### src/rtl/bp_table_scheduler.sv
// Pattern-history SRAM sequencer: init sweep, lookup/update arbitration, and a
// feedback FIFO drained by 2-cycle read-modify-write of 2-bit saturating counters.
module bp_table_scheduler #(
  parameter int         INDEX_WIDTH = 10,
  parameter int         FB_DEPTH    = 4,
  parameter logic [1:0] INIT_CTR    = 2'b10
) (
  input  logic                   clk,
  input  logic                   rst,
  input  logic                   req_valid,
  output logic                   req_ready,
  input  logic [INDEX_WIDTH-1:0] req_index,
  output logic                   rsp_valid,
  output logic                   rsp_prediction,
  input  logic                   fb_valid,
  output logic                   fb_ready,
  input  logic [INDEX_WIDTH-1:0] fb_index,
  input  logic                   fb_outcome,
  output logic                   mem_en,
  output logic                   mem_we,
  output logic [INDEX_WIDTH-1:0] mem_addr,
  output logic [1:0]             mem_wdata,
  input  logic [1:0]             mem_rdata,
  output logic                   init_done
);

  localparam int CW = $clog2(FB_DEPTH + 1);
  localparam int PW = (FB_DEPTH > 1) ? $clog2(FB_DEPTH) : 1;

  typedef enum logic [1:0] {S_INIT, S_IDLE, S_RMW} state_t;

  state_t                 state, state_nx;
  logic [INDEX_WIDTH-1:0] init_addr;
  logic [INDEX_WIDTH-1:0] fifo_idx [FB_DEPTH];
  logic                   fifo_out [FB_DEPTH];
  logic [PW-1:0]          wr_ptr, rd_ptr;
  logic [CW-1:0]          count;
  logic [INDEX_WIDTH-1:0] upd_idx;
  logic                   upd_out;
  logic                   rsp_q;
  logic                   full, empty, push, pop, lookup;
  logic [1:0]             sat_val;

  assign full  = (count == CW'(FB_DEPTH));
  assign empty = (count == '0);

  always_comb begin
    if (upd_out) sat_val = (mem_rdata == 2'b11) ? 2'b11 : mem_rdata + 2'b01;
    else         sat_val = (mem_rdata == 2'b00) ? 2'b00 : mem_rdata - 2'b01;
  end

  always_comb begin
    state_nx  = state;
    pop       = 1'b0;
    lookup    = 1'b0;
    req_ready = 1'b0;
    mem_en    = 1'b0;
    mem_we    = 1'b0;
    mem_addr  = '0;
    mem_wdata = '0;
    case (state)
      S_INIT: begin
        mem_en    = 1'b1;
        mem_we    = 1'b1;
        mem_addr  = init_addr;
        mem_wdata = INIT_CTR;
        if (init_addr == '1) state_nx = S_IDLE;
      end
      S_IDLE: begin
        req_ready = !full;
        // A full FIFO must drain before lookups may starve updates indefinitely.
        if (full || (!req_valid && !empty)) begin
          pop      = 1'b1;
          mem_en   = 1'b1;
          mem_addr = fifo_idx[rd_ptr];
          state_nx = S_RMW;
        end else if (req_valid) begin
          lookup   = 1'b1;
          mem_en   = 1'b1;
          mem_addr = req_index;
        end
      end
      S_RMW: begin
        mem_en    = 1'b1;
        mem_we    = 1'b1;
        mem_addr  = upd_idx;
        mem_wdata = sat_val;
        state_nx  = S_IDLE;
      end
      default: state_nx = S_INIT;
    endcase
    // Reset cycle must never touch the SRAM or handshake with neighbours.
    if (rst) begin
      pop       = 1'b0;
      lookup    = 1'b0;
      req_ready = 1'b0;
      mem_en    = 1'b0;
      mem_we    = 1'b0;
      mem_addr  = '0;
      mem_wdata = '0;
    end
  end

  assign init_done      = (state != S_INIT) && !rst;
  assign fb_ready       = init_done && !full;
  assign push           = fb_valid && fb_ready;
  assign rsp_valid      = rsp_q && !rst;
  assign rsp_prediction = rsp_valid && mem_rdata[1];

  always_ff @(posedge clk) begin
    if (rst) begin
      state     <= S_INIT;
      init_addr <= '0;
      wr_ptr    <= '0;
      rd_ptr    <= '0;
      count     <= '0;
      rsp_q     <= 1'b0;
      upd_idx   <= '0;
      upd_out   <= 1'b0;
    end else begin
      state <= state_nx;
      rsp_q <= lookup;
      if (state == S_INIT) init_addr <= init_addr + INDEX_WIDTH'(1);
      if (push) begin
        fifo_idx[wr_ptr] <= fb_index;
        fifo_out[wr_ptr] <= fb_outcome;
        wr_ptr <= (wr_ptr == PW'(FB_DEPTH - 1)) ? '0 : wr_ptr + PW'(1);
      end
      if (pop) begin
        upd_idx <= fifo_idx[rd_ptr];
        upd_out <= fifo_out[rd_ptr];
        rd_ptr  <= (rd_ptr == PW'(FB_DEPTH - 1)) ? '0 : rd_ptr + PW'(1);
      end
      count <= count + CW'(push) - CW'(pop);
    end
  end

endmodule

### config.mk
export PLATFORM = ihp-sg13g2
export DESIGN_NAME = bp_table_scheduler
export DESIGN_NICKNAME = d
export VERILOG_FILES = /design/src/rtl/bp_table_scheduler.sv
export SDC_FILE = /design/constraint.sdc
export NUM_CORES = 1
export LEC_CHECK = 0
export ABC_AREA = 0
export BUFFER_PORTS_ARGS = -buffer_cell sg13g2_buf_2
export CORE_MARGIN = 24
export CORE_UTILIZATION = 25
export CTS_CLUSTER_SIZE = 6
export DETAILED_ROUTE_END_ITERATION = 6
export PLACE_DENSITY = 0.5
export SETUP_SLACK_MARGIN = 0.5
export SLEW_MARGIN = 10
export SYNTH_ARGS = -nofsm -noshare
export SYNTH_HDL_FRONTEND = slang
export SYNTH_SLANG_ARGS = --single-unit
### constraint.sdc
create_clock -name clk -period 2.05 [get_ports clk]
set_input_delay 0.205 -clock clk [delete_from_list [all_inputs] [get_ports clk]]
set_output_delay 0.205 -clock clk [all_outputs]
set_load 0.005 [all_outputs]
==> qor.yml, run 1 <==
status: "finished, violations left"
violations: "fanout limit"
fin_tns_setup_ns: 0
relSlewSlack_pct: 85.7
yosys-mux-area-fraction_pct: 20.0
nFillCells: 1755
numCtsBuffers: 17
crit_start: "state[0]"
start_util_pct: 25.6
period_share_pct: 72.3
pwr-share-seq_pct: 53.9
die_area_um2: 45800
hold_path_startpoint: "fb_index[5]"
yosys.area_share.xor_xnor_pct: 3.16
hold_viol_final: 0
seq_area_um2: 3780
pwr-share-clk_pct: 44.1
pre_cts_slack_ns: 0.421
ys_types: 35
setup_viol: 0
io_buffer_count: 45
cp.arrival_ns: 1.28
synthCells: 321
final_cell_mix: "tiehi (77), dfrbpq_1 (71), mux2_1 (53), buf_2 (53), nand2_1 (36)"
wl_metal2_um: 6960
metal3WireLength_um: 5950
viasPerCell: 5.56
crit_type: "register to primary output"
synthFlopType: "dfrbpq_1"
grtUsageTotal_pct: 3.94
finalClockSkew_ns: 0.00911
required_ns: 1.85
maxCapViolCount: 0
worstSetupEndpointType: "primary output"
slew_viol_final: 0
syn_to_final_growth_pct: 28.2
synth_warnings: 1
synth_comb_area_leader: "multiplexers"
synth-simple-area-share_pct: 11.1
cellInternalPower_uw: 3240
routed_wl_um: 13000
drt-wirelength-per-cell_um: 27.2
cts-root-buf: "buf_8"
grt_max_degree: 17
nets: 505
antenna_found_initial: 0
drtIter0Drc: 78
design_area_um2: 8830
placed_cell_area_um2: 7790
clk_pin_slew_ns: 0.03
synth_area_um2: 6890
p_comb_share_pct: 2.0
tightestPinTransition_ns: 0.358
nWellTaps: 0
reg2reg_slack_ns: 0.64
p_sw_share_pct: 14.5
ant_nets: 0
clkSinkCount: 77
critPathMaxFanout: 6
avgSynthCellArea_um2: 21.5
ys_ff_latch: 77
cts_tree: "done"
layout_commonest_cell: "tiehi"
powerDensity_nw_per_um2: 430
final_cells: 479
rsz0062_at_grt: "true"
hpwl_um: 9920
timing.rr.start: "state[0]"
place_inst: 446
synth_compound_area_share_pct: 7.03
drive_gt1_share_pct: 21.5
fmax_mhz: 675
htree_levels: 4
clk_latency_ns: 0.30
reg2reg_depth: 8
gp_congestion: 0.500
min_period_ns: 1.48
irDropWorstVdd_v: 0.00620
setup_ws_ns: 0.568
synth-seq-area-share_pct: 54.8
cts_buffer_depth: 2
io-pin-count: 46
dr_total_vias: 2663
die_x_um: 214
grt_overflow: 0
p_sw_uw: 551
drc_errors: 0
power.leakage_uw: 1.18
start_kind: "register"
first_pass_iters: 4
die_h_um: 214
grt_pass1_wl_um: 19700
insertedDiodeCount: 0
multiInputGateArea_um2: 2920
rows: 43
core_area_um2: 26900
grt_pass1_vias: 2846
hold_path.class: "primary input to register"
drv_fanout: 1
whs_path_depth: 2
route.metal4.wl_um: 96
==> per-stage QoR <==
| stage | hold slack (ns) | total power, uW | utilization [%] |
|---|---|---|---|
| floorplan | 0.277 | 2100 | - |
| global placement | 0.288 | 2130 | 29.0 |
| detailed placement | 0.291 | 2130 | 29.0 |
| CTS | 0.110 | 3820 | 32.4 |
| global route | 0.111 | 3890 | 32.8 |
| finish | 0.126 | 3790 | 32.8 |
==> logic make-up (layout without fill, tap and decap cells) <==
logic type             after synthesis  in the layout
buffers and inverters               23            105
flip-flops                          77             77
AND/OR/NAND/NOR                     93             93
XOR/XNOR                            15             15
AO/OA/AOI/OAI                       48             48
other                                1             77
multiplexers                        64             64
==> cell usage after synthesis, types with 2 or more instances <==
cell type   n  area share [%]
and2_1      3            0.40
xnor2_1     8             1.7
or3_1       2            0.37
nor4_1      2            0.32
nand2_1    40             4.2
nand2b_1    4            0.53
o21ai_1     4            0.53
buf_2       2            0.26
nor3_1      2            0.26
a21o_1      9             1.7
nand4_1     3            0.47
a22oi_1     6            0.95
buf_1      10             1.1
inv_1       4            0.32
a21oi_1    28             3.7
dfrbpq_1   77              55
nor2b_1     4            0.53
nand3_1     6            0.79
mux2_1     53              14
nor2_1     20             2.1
xor2_1      7             1.5
buf_4       4            0.84
mux4_1     11             6.1
==> power by group through the flow <==
stage / sequential (uW) / clock (uW) / combinational [uW]
after floorplan: 2060 / 0 / 36.0
after global placement: 2060 / 0 / 71.1
after detailed placement: 2060 / 0 / 71.6
after CTS: 2040 / 1700 / 72.7
after global routing: 2040 / 1760 / 84.9
final: 2040 / 1670 / 75.3
==> repair_timing <==
| item | 4_1_cts | 5_1_grt |
|---|---|---|
| pin swaps | 8 | 6 |
| gates resized for setup | 18 | 18 |
| setup buffers | 8 | 5 |
| setup endpoints to repair | 34 | 10 |
| cloned | 0 | 0 |
| hold buffers | 0 | 0 |
==> area by class of cell <==
class	count	share of cell area, %
tie cells	77	6.33
multi-input cells	220	33.1
flip-flops and latches	77	42.9
clock inverters	3	0.185
inverters	5	0.452
repair buffers	80	8.57
clock buffers	17	8.49
==> worst max-delay path, cell delays in order, from the launching register on <==
cell and delay [ns]:
dfrbpq_2 0.19, nor2b_2 0.14, and3_2 0.20, buf_4 0.13, nand2_2 0.07, a21oi_1 0.08, a21o_1 0.09, buf_2 0.08
==> flip-flops by register name, indices dropped and copies added, names as in the netlist, named ones only <==
name,cells
init_addr,10
fifo_out,4
rsp_q,1
fifo_idx,40
wr_ptr,2
upd_out,1
state,2
upd_idx,10
count,3
rd_ptr,2
==> final timing paths <==
kind / to
min reg2reg: upd_idx[3]
max: mem_addr[0]
max reg2reg: fifo_idx[1][8]
min: fifo_idx[1][5]
==> routing by layer <==
layer | global-route usage [%] | part of all wire (%)
Metal5 | 0 | 0
Metal4 | 0 | 0.74
Metal3 | 6.66 | 46
Metal2 | 9.38 | 54
Power figures use the tool's default switching activity.
==> inputs of run 2 (changes only) <==
--- a/config.mk
+++ b/config.mk
@@ -5,13 +5,13 @@
 export SDC_FILE = /design/constraint.sdc
 export NUM_CORES = 1
 export LEC_CHECK = 0
-export ABC_AREA = 0
+export ABC_AREA = 1
 export BUFFER_PORTS_ARGS = -buffer_cell sg13g2_buf_2
 export CORE_MARGIN = 24
 export CORE_UTILIZATION = 25
 export CTS_CLUSTER_SIZE = 6
 export DETAILED_ROUTE_END_ITERATION = 6
-export PLACE_DENSITY = 0.5
+export PLACE_DENSITY = 0.51
 export SETUP_SLACK_MARGIN = 0.5
 export SLEW_MARGIN = 10
 export SYNTH_ARGS = -nofsm -noshare
==> constraint.sdc (replaced) <==
create_clock -name clk -period 1.3 [get_ports clk]
set_input_delay 0.13 -clock clk [delete_from_list [all_inputs] [get_ports clk]]
set_output_delay 0.13 -clock clk [all_outputs]
set_load 0.005 [all_outputs]
==> run 2 against run 1 <==
The run ends with fanout limit, setup timing unresolved. Power is 63% higher. Utilization grew 7.4 points. Clock power grew 66%. Worst hold slack lost 0.055 ns. Cell area grew 23%. Die area increased by 0.92%. Synthesized cell count is 42% higher. Via count grew 39%. Sequential power grew 60%. Highest routed layer unchanged. Largest cell class unchanged. Global-route usage increased by 0.53 points. Worst setup slack got worse by 0.70 ns.
==> qor.yml, run 2 <==
synthCells: 455
synth_top_area_share_pct: 54.1
syn_to_final_growth_pct: 56.1
ys_ff_latch: 77
synth_area_um2: 6970
clkSinkCount: 77
antenna_found_initial: 0
core_area_um2: 27100
powerDensity_nw_per_um2: 569
io_buffer_count: 45
crit_type: "register to register"
hold_path.class: "primary input to register"
critPathMostFrequentCell: "buf_1"
gp_congestion: 0.471
slew_viol_final: 0
die_area_um2: 46200
nWellTaps: 0
layout_commonest_cell: "buf_1"
power.leakage_uw: 1.09
clk_latency_ns: 0.30
hpwl_um: 10700
reg_top3: "fifo_idx x40, init_addr x10, upd_idx x10"
clk_pin_slew_ns: 0.03
htree_levels: 4
cp.arrival_ns: 1.60
top_usage_layer: "Metal2"
max_stage_delay_ns: 0.20
start_util_pct: 25.7
violations: "fanout limit, setup timing"
grt_pass1_vias: 3728
final_cell_mix: "buf_1 (100), tiehi (77), o21ai_1 (69)"
drive_gt1_share_pct: 34.3
grt_overflow: 0
cellInternalPower_uw: 5250
setup_ws_ns: -0.130
design_area_um2: 10900
synthFlopType: "dfrbpq_1"
critPathMaxFanout: 6
pwr-share-seq_pct: 52.7
synth_warnings: 1
cp_top_family: "buffers and inverters"
die_x_um: 215
status: "finished, violations left"
avgSynthCellArea_um2: 15.3
first_pass_iters: 4
path_buf_inv: 9
routed_wl_um: 15500
grtUsagemetal2_pct: 10.7
drv_fanout: 1
fin_tns_setup_ns: -1.23
drc_errors: 0
die_h_um: 215
ys_top_cells_by_area: "dfrbpq_1 (54%), o21ai_1 (9.0%), nand2_1 (7.0%)"
grt_max_degree: 17
cts-root-buf: "buf_8"
dr_total_vias: 3707
cts_buffer_depth: 2
yosys.area.top_type: "dfrbpq_1"
maxCapViolCount: 0
drtIter0Drc: 176
insertedDiodeCount: 0
ant_nets: 0
ys_types: 25
use_metal3_pct: 7.50
io-pin-count: 46
pwr-share-clk_pct: 44.8
drt-wirelength-per-cell_um: 21.4
relSlewSlack_pct: 90.4
period_share_pct: 110
rsz0062_at_grt: "true"
finalClockSkew_ns: 0.0114
p_comb_share_pct: 2.5
p_sw_uw: 940
yosysMostFrequentCell: "dfrbpq_1"
metal4_usage_pct: 0.0483
setup_viol: 15
worstSetupEndpointType: "register"
regMostFlops: "fifo_idx"
grt_pass1_wl_um: 23400
viasPerCell: 5.10
synth-seq-area-share_pct: 54.1
cp_slowest_cell: "dfrbpq_2"
numCtsBuffers: 17
p_sw_share_pct: 15.2
cts_tree: "done"
placed_cell_area_um2: 8120
hold_viol_final: 0
required_ns: 1.47
min_period_ns: 1.43
grtUsageTotal_pct: 4.47
nets: 742
rows: 43
start_kind: "register"
irDropWorstVdd_v: 0.0178
fmax_mhz: 699
yosys-top-cells-count: "dfrbpq_1 (77), o21ai_1 (69), nand2_1 (67)"
tightestPinTransition_ns: 0.239
largest_reg_flops: 40
path_cells: "nor3_2, nor2_2, nor2b_2, buf_8, nand2_2, buf_1, buf_1, buf_1, buf_1, buf_1, buf_1, buf_1, buf_2, a21oi_2"
-- run 2: changes by cell type after synthesis, moves of 6 or more --
cell	delta
a21oi_1	+21
inv_1	+36
mux2_1	-53
mux4_1	-11
nand2_1	+27
nand2_2	+6
nor2_1	+32
nor3_1	+15
o21ai_1	+65
xor2_1	-7
-- run 2: worst paths after layout --
kind	slack [ns]	from	to	depth (start not counted)
worst max-delay path	-0.13	count[0]	upd_idx[3]	14
worst min-delay path	0.07	fb_index[0]	fifo_idx[3][0]	3
worst max register to register	-0.13	count[0]	upd_idx[3]	14
worst min register to register	0.29	fifo_idx[0][7]	fifo_idx[0][7]	2
-- run 2: per-stage QoR --
| step | util, % | total power (uW) | cells | setup WS (ns) | hold WS (ns) |
|---|---|---|---|---|---|
| floorplan | - | 3370 | 531 | 0.250 | 0.267 |
| global placement | 30.0 | 3430 | 591 | 0.0716 | 0.278 |
| detailed placement | 30.0 | 3430 | 591 | 0.0381 | 0.283 |
| CTS | 37.7 | 6230 | 702 | -0.109 | 0.0561 |
| global route | 40.2 | 6360 | 727 | -0.237 | 0.0472 |
| finish | 40.2 | 6190 | 727 | -0.130 | 0.0708 |
-- run 2: kinds of logic (layout without fill, tap and decap cells) --
family                    count (synthesis)  count (layout)  synth area share, %
DFF                                      77              77                 54.1
other                                     1              77                0.104
buffers and inverters                    67             263                 6.82
xor gates and xnor gates                  4               4                0.833
AOI/OAI and AO/OA                       133             133                 17.9
and+or+nand+nor                         173             173                 20.3
-- run 2: cell type report --
| cell class | instances | area, um2 |
|---|---|---|
| fillers | 1686 | 16200 |
| clock inverters | 3 | 16.3 |
| multi-input cells | 310 | 3120 |
| tie cells | 77 | 559 |
| clock buffers | 28 | 829 |
| inverters | 43 | 267 |
| repair buffers | 189 | 2300 |
| flip-flops and latches | 77 | 3800 |
-- run 2: tightest hold or removal path: stages --
cell and delay [ns]:
buf_2 0.06, inv_1 0.08, a21oi_2 0.07
-- run 2: power groups by stage --
stage                     Combinational, uW  Clock, uW  Sequential [uW]
after global placement                  139          0             3290
final                                   157       2770             3260
after floorplan                        82.8          0             3280
after global routing                    180       2920             3260
after CTS                               149       2820             3260
after detailed placement                141          0             3290
-- run 2: repair_timing --
item	CTS	global route
gates resized for setup	125	64
setup endpoints to repair	91	95
pin swaps	44	24
setup buffers	80	25
gates cloned	0	0
hold buffers	0	0
-- run 2: per-layer routing --
| metal | part of all wire (%) | vias up | wire length (um) |
|---|---|---|---|
| Metal5 | 0 | - | 0 |
| Metal3 | 45 | 52 | 6940 |
| Metal1 | - | 2015 | - |
| Metal2 | 53 | 1640 | 8270 |
| Metal4 | 2.2 | 0 | 342 |
==> inputs of run 3 (changes only) <==
--- a/config.mk
+++ b/config.mk
@@ -11,7 +11,7 @@
 export CORE_UTILIZATION = 25
 export CTS_CLUSTER_SIZE = 6
 export DETAILED_ROUTE_END_ITERATION = 6
-export PLACE_DENSITY = 0.51
+export PLACE_DENSITY = 0.5
 export SETUP_SLACK_MARGIN = 0.5
 export SLEW_MARGIN = 10
 export SYNTH_ARGS = -nofsm -noshare
==> constraint.sdc (replaced) <==
create_clock -name clk -period 1.7 [get_ports clk]
set_input_delay 0.17 -clock clk [delete_from_list [all_inputs] [get_ports clk]]
set_output_delay 0.17 -clock clk [all_outputs]
set_load 0.005 [all_outputs]
==> run 3 against run 2 <==
The flow finishes with violations (fanout limit). Die area unchanged. Via count decreased by 0.51%. Largest power group unchanged. Critical path depth increased by 4. Routed wire length increased by 1.4%. Power decreased by 25%.
==> qor.yml, run 3 (synthesis gave the netlist of run 2 again) <==
grt_overflow: 0
crit_start: "count[0]"
design_area_um2: 10600
nets: 741
clk_latency_ns: 0.30
grt_pass1_wl_um: 23500
tightestPinTransition_ns: 0.193
pre_cts_slack_ns: 0.267
finalClockSkew_ns: 0.00873
required_ns: 1.88
drt-wirelength-per-cell_um: 22.1
period_share_pct: 93.3
timing.rr.start: "count[0]"
status: "finished, violations left"
first_pass_iters: 4
final_cells: 715
rsz0062_at_grt: "true"
insertedDiodeCount: 0
crit_type: "register to register"
maxCapViolCount: 0
regMostFlops: "fifo_idx"
rows: 43
hold_viol_final: 0
min_period_ns: 1.59
htree_levels: 4
grt_pass1_vias: 3730
dr_total_vias: 3688
critPathMaxFanout: 5
io-pin-count: 46
io_buffer_count: 45
syn_to_final_growth_pct: 51.6
start_kind: "register"
grt_max_degree: 17
setup_ws_ns: 0.114
worstSetupEndpointType: "register"
cts_buffer_depth: 2
drive_gt1_share_pct: 30.6
die_x_um: 215
power_uw: 4630
place_inst: 584
clk_pin_slew_ns: 0.03
clkSinkCount: 77
layout_commonest_cell: "buf_1"
fmax_mhz: 630
setup_viol: 0
irDropWorstVdd_v: 0.00424
die_h_um: 215
gp_congestion: 0.474
power.leakage_uw: 1.10
cp.arrival_ns: 1.76
start_util_pct: 25.7
core_area_um2: 27100
hpwl_um: 10900
viasPerCell: 5.16
drc_errors: 0
final_cell_mix: "buf_1 (93), tiehi (77), dfrbpq_1 (71)"
cts-root-buf: "buf_8"
relSlewSlack_pct: 92.3
routed_wl_um: 15800
antenna_found_initial: 0
hold_path_startpoint: "fb_index[0]"
powerDensity_nw_per_um2: 439
largest_reg_flops: 40
hold_path.class: "primary input to register"
nWellTaps: 0
nFillCells: 1715
ant_nets: 0
fin_tns_setup_ns: 0
violations: "fanout limit"
reg_top3: "fifo_idx x40, init_addr x10, upd_idx x10"
numCtsBuffers: 17
slew_viol_final: 0
drv_fanout: 1
cts_tree: "done"
grtUsageTotal_pct: 4.55
die_area_um2: 46200
placed_cell_area_um2: 7960
drtIter0Drc: 135
ctsHoldBuffers: 0
==> run 3: cell count changes in the layout (fill, tap and decap cells not counted), sizes merged <==
cell  delta
buf     -12
==> run 3: report_power, final <==
part | total (uW) | internal (uW) | switching [uW]
registers | 2490 | 2480 | 9.48
logic | 116 | 40.9 | 75.2
clock network | 2020 | 1410 | 611
==> run 3: final cells by class <==
type	count	area (um2)	area share, %
sequential	77	3780	35.8
multi-input combinational	310	3040	28.8
inverter	43	263	2.49
clock buffer	17	749	7.09
tie	77	559	5.29
timing repair buffer	188	2160	20.4
clock inverter	3	16.3	0.155
==> run 3: path summary, 6_finish.rpt <==
path                                  endpoint  slack [ns]  cells after the start
worst max-delay path                  state[0]        0.11                     18
worst min-delay path            fifo_idx[3][0]        0.12                      3
worst max register to register        state[0]        0.11                     18
worst min register to register  fifo_idx[2][8]        0.28                      2
==> run 3: worst max-delay path, cell delays in order, from the launching register on <==
cell	delay [ns]
dfrbpq_2	0.21
nor2_2	0.09
nor2_2	0.05
nor2_2	0.08
buf_2	0.10
buf_8	0.07
buf_8	0.06
buf_8	0.06
buf_1	0.07
buf_1	0.07
buf_1	0.06
buf_1	0.07
buf_1	0.08
buf_1	0.09
buf_1	0.07
buf_1	0.06
buf_2	0.07
a21oi_2	0.05
a21oi_2	0.06
==> run 3: metrics by stage <==
| stage | utilization, % | hold WS, ns |
|---|---|---|
| 3_5_place_dp | 29.4 | 0.281 |
| 4_1_cts | 35.3 | 0.116 |
| 5_1_grt | 39.0 | 0.124 |
| 6_report | 39.0 | 0.124 |
| 3_3_place_gp | 29.4 | 0.278 |
| 2_1_floorplan | - | 0.267 |
==> run 3: repair_timing <==
action | CTS | global route
pin swaps | 17 | 16
setup buffers | 68 | 43
endpoints found under the setup margin | 67 | 65
gates resized for setup | 73 | 103
==> run 3: metal layers <==
| metal | up-vias | GRT usage (%) | routed length, um |
|---|---|---|---|
| Metal2 | 1601 | 10.9 | 8470 |
| Metal1 | 2007 | - | - |
| Metal5 | - | 0 | 24 |
| Metal3 | 75 | 7.47 | 6800 |
| Metal4 | 5 | 0.183 | 470 |
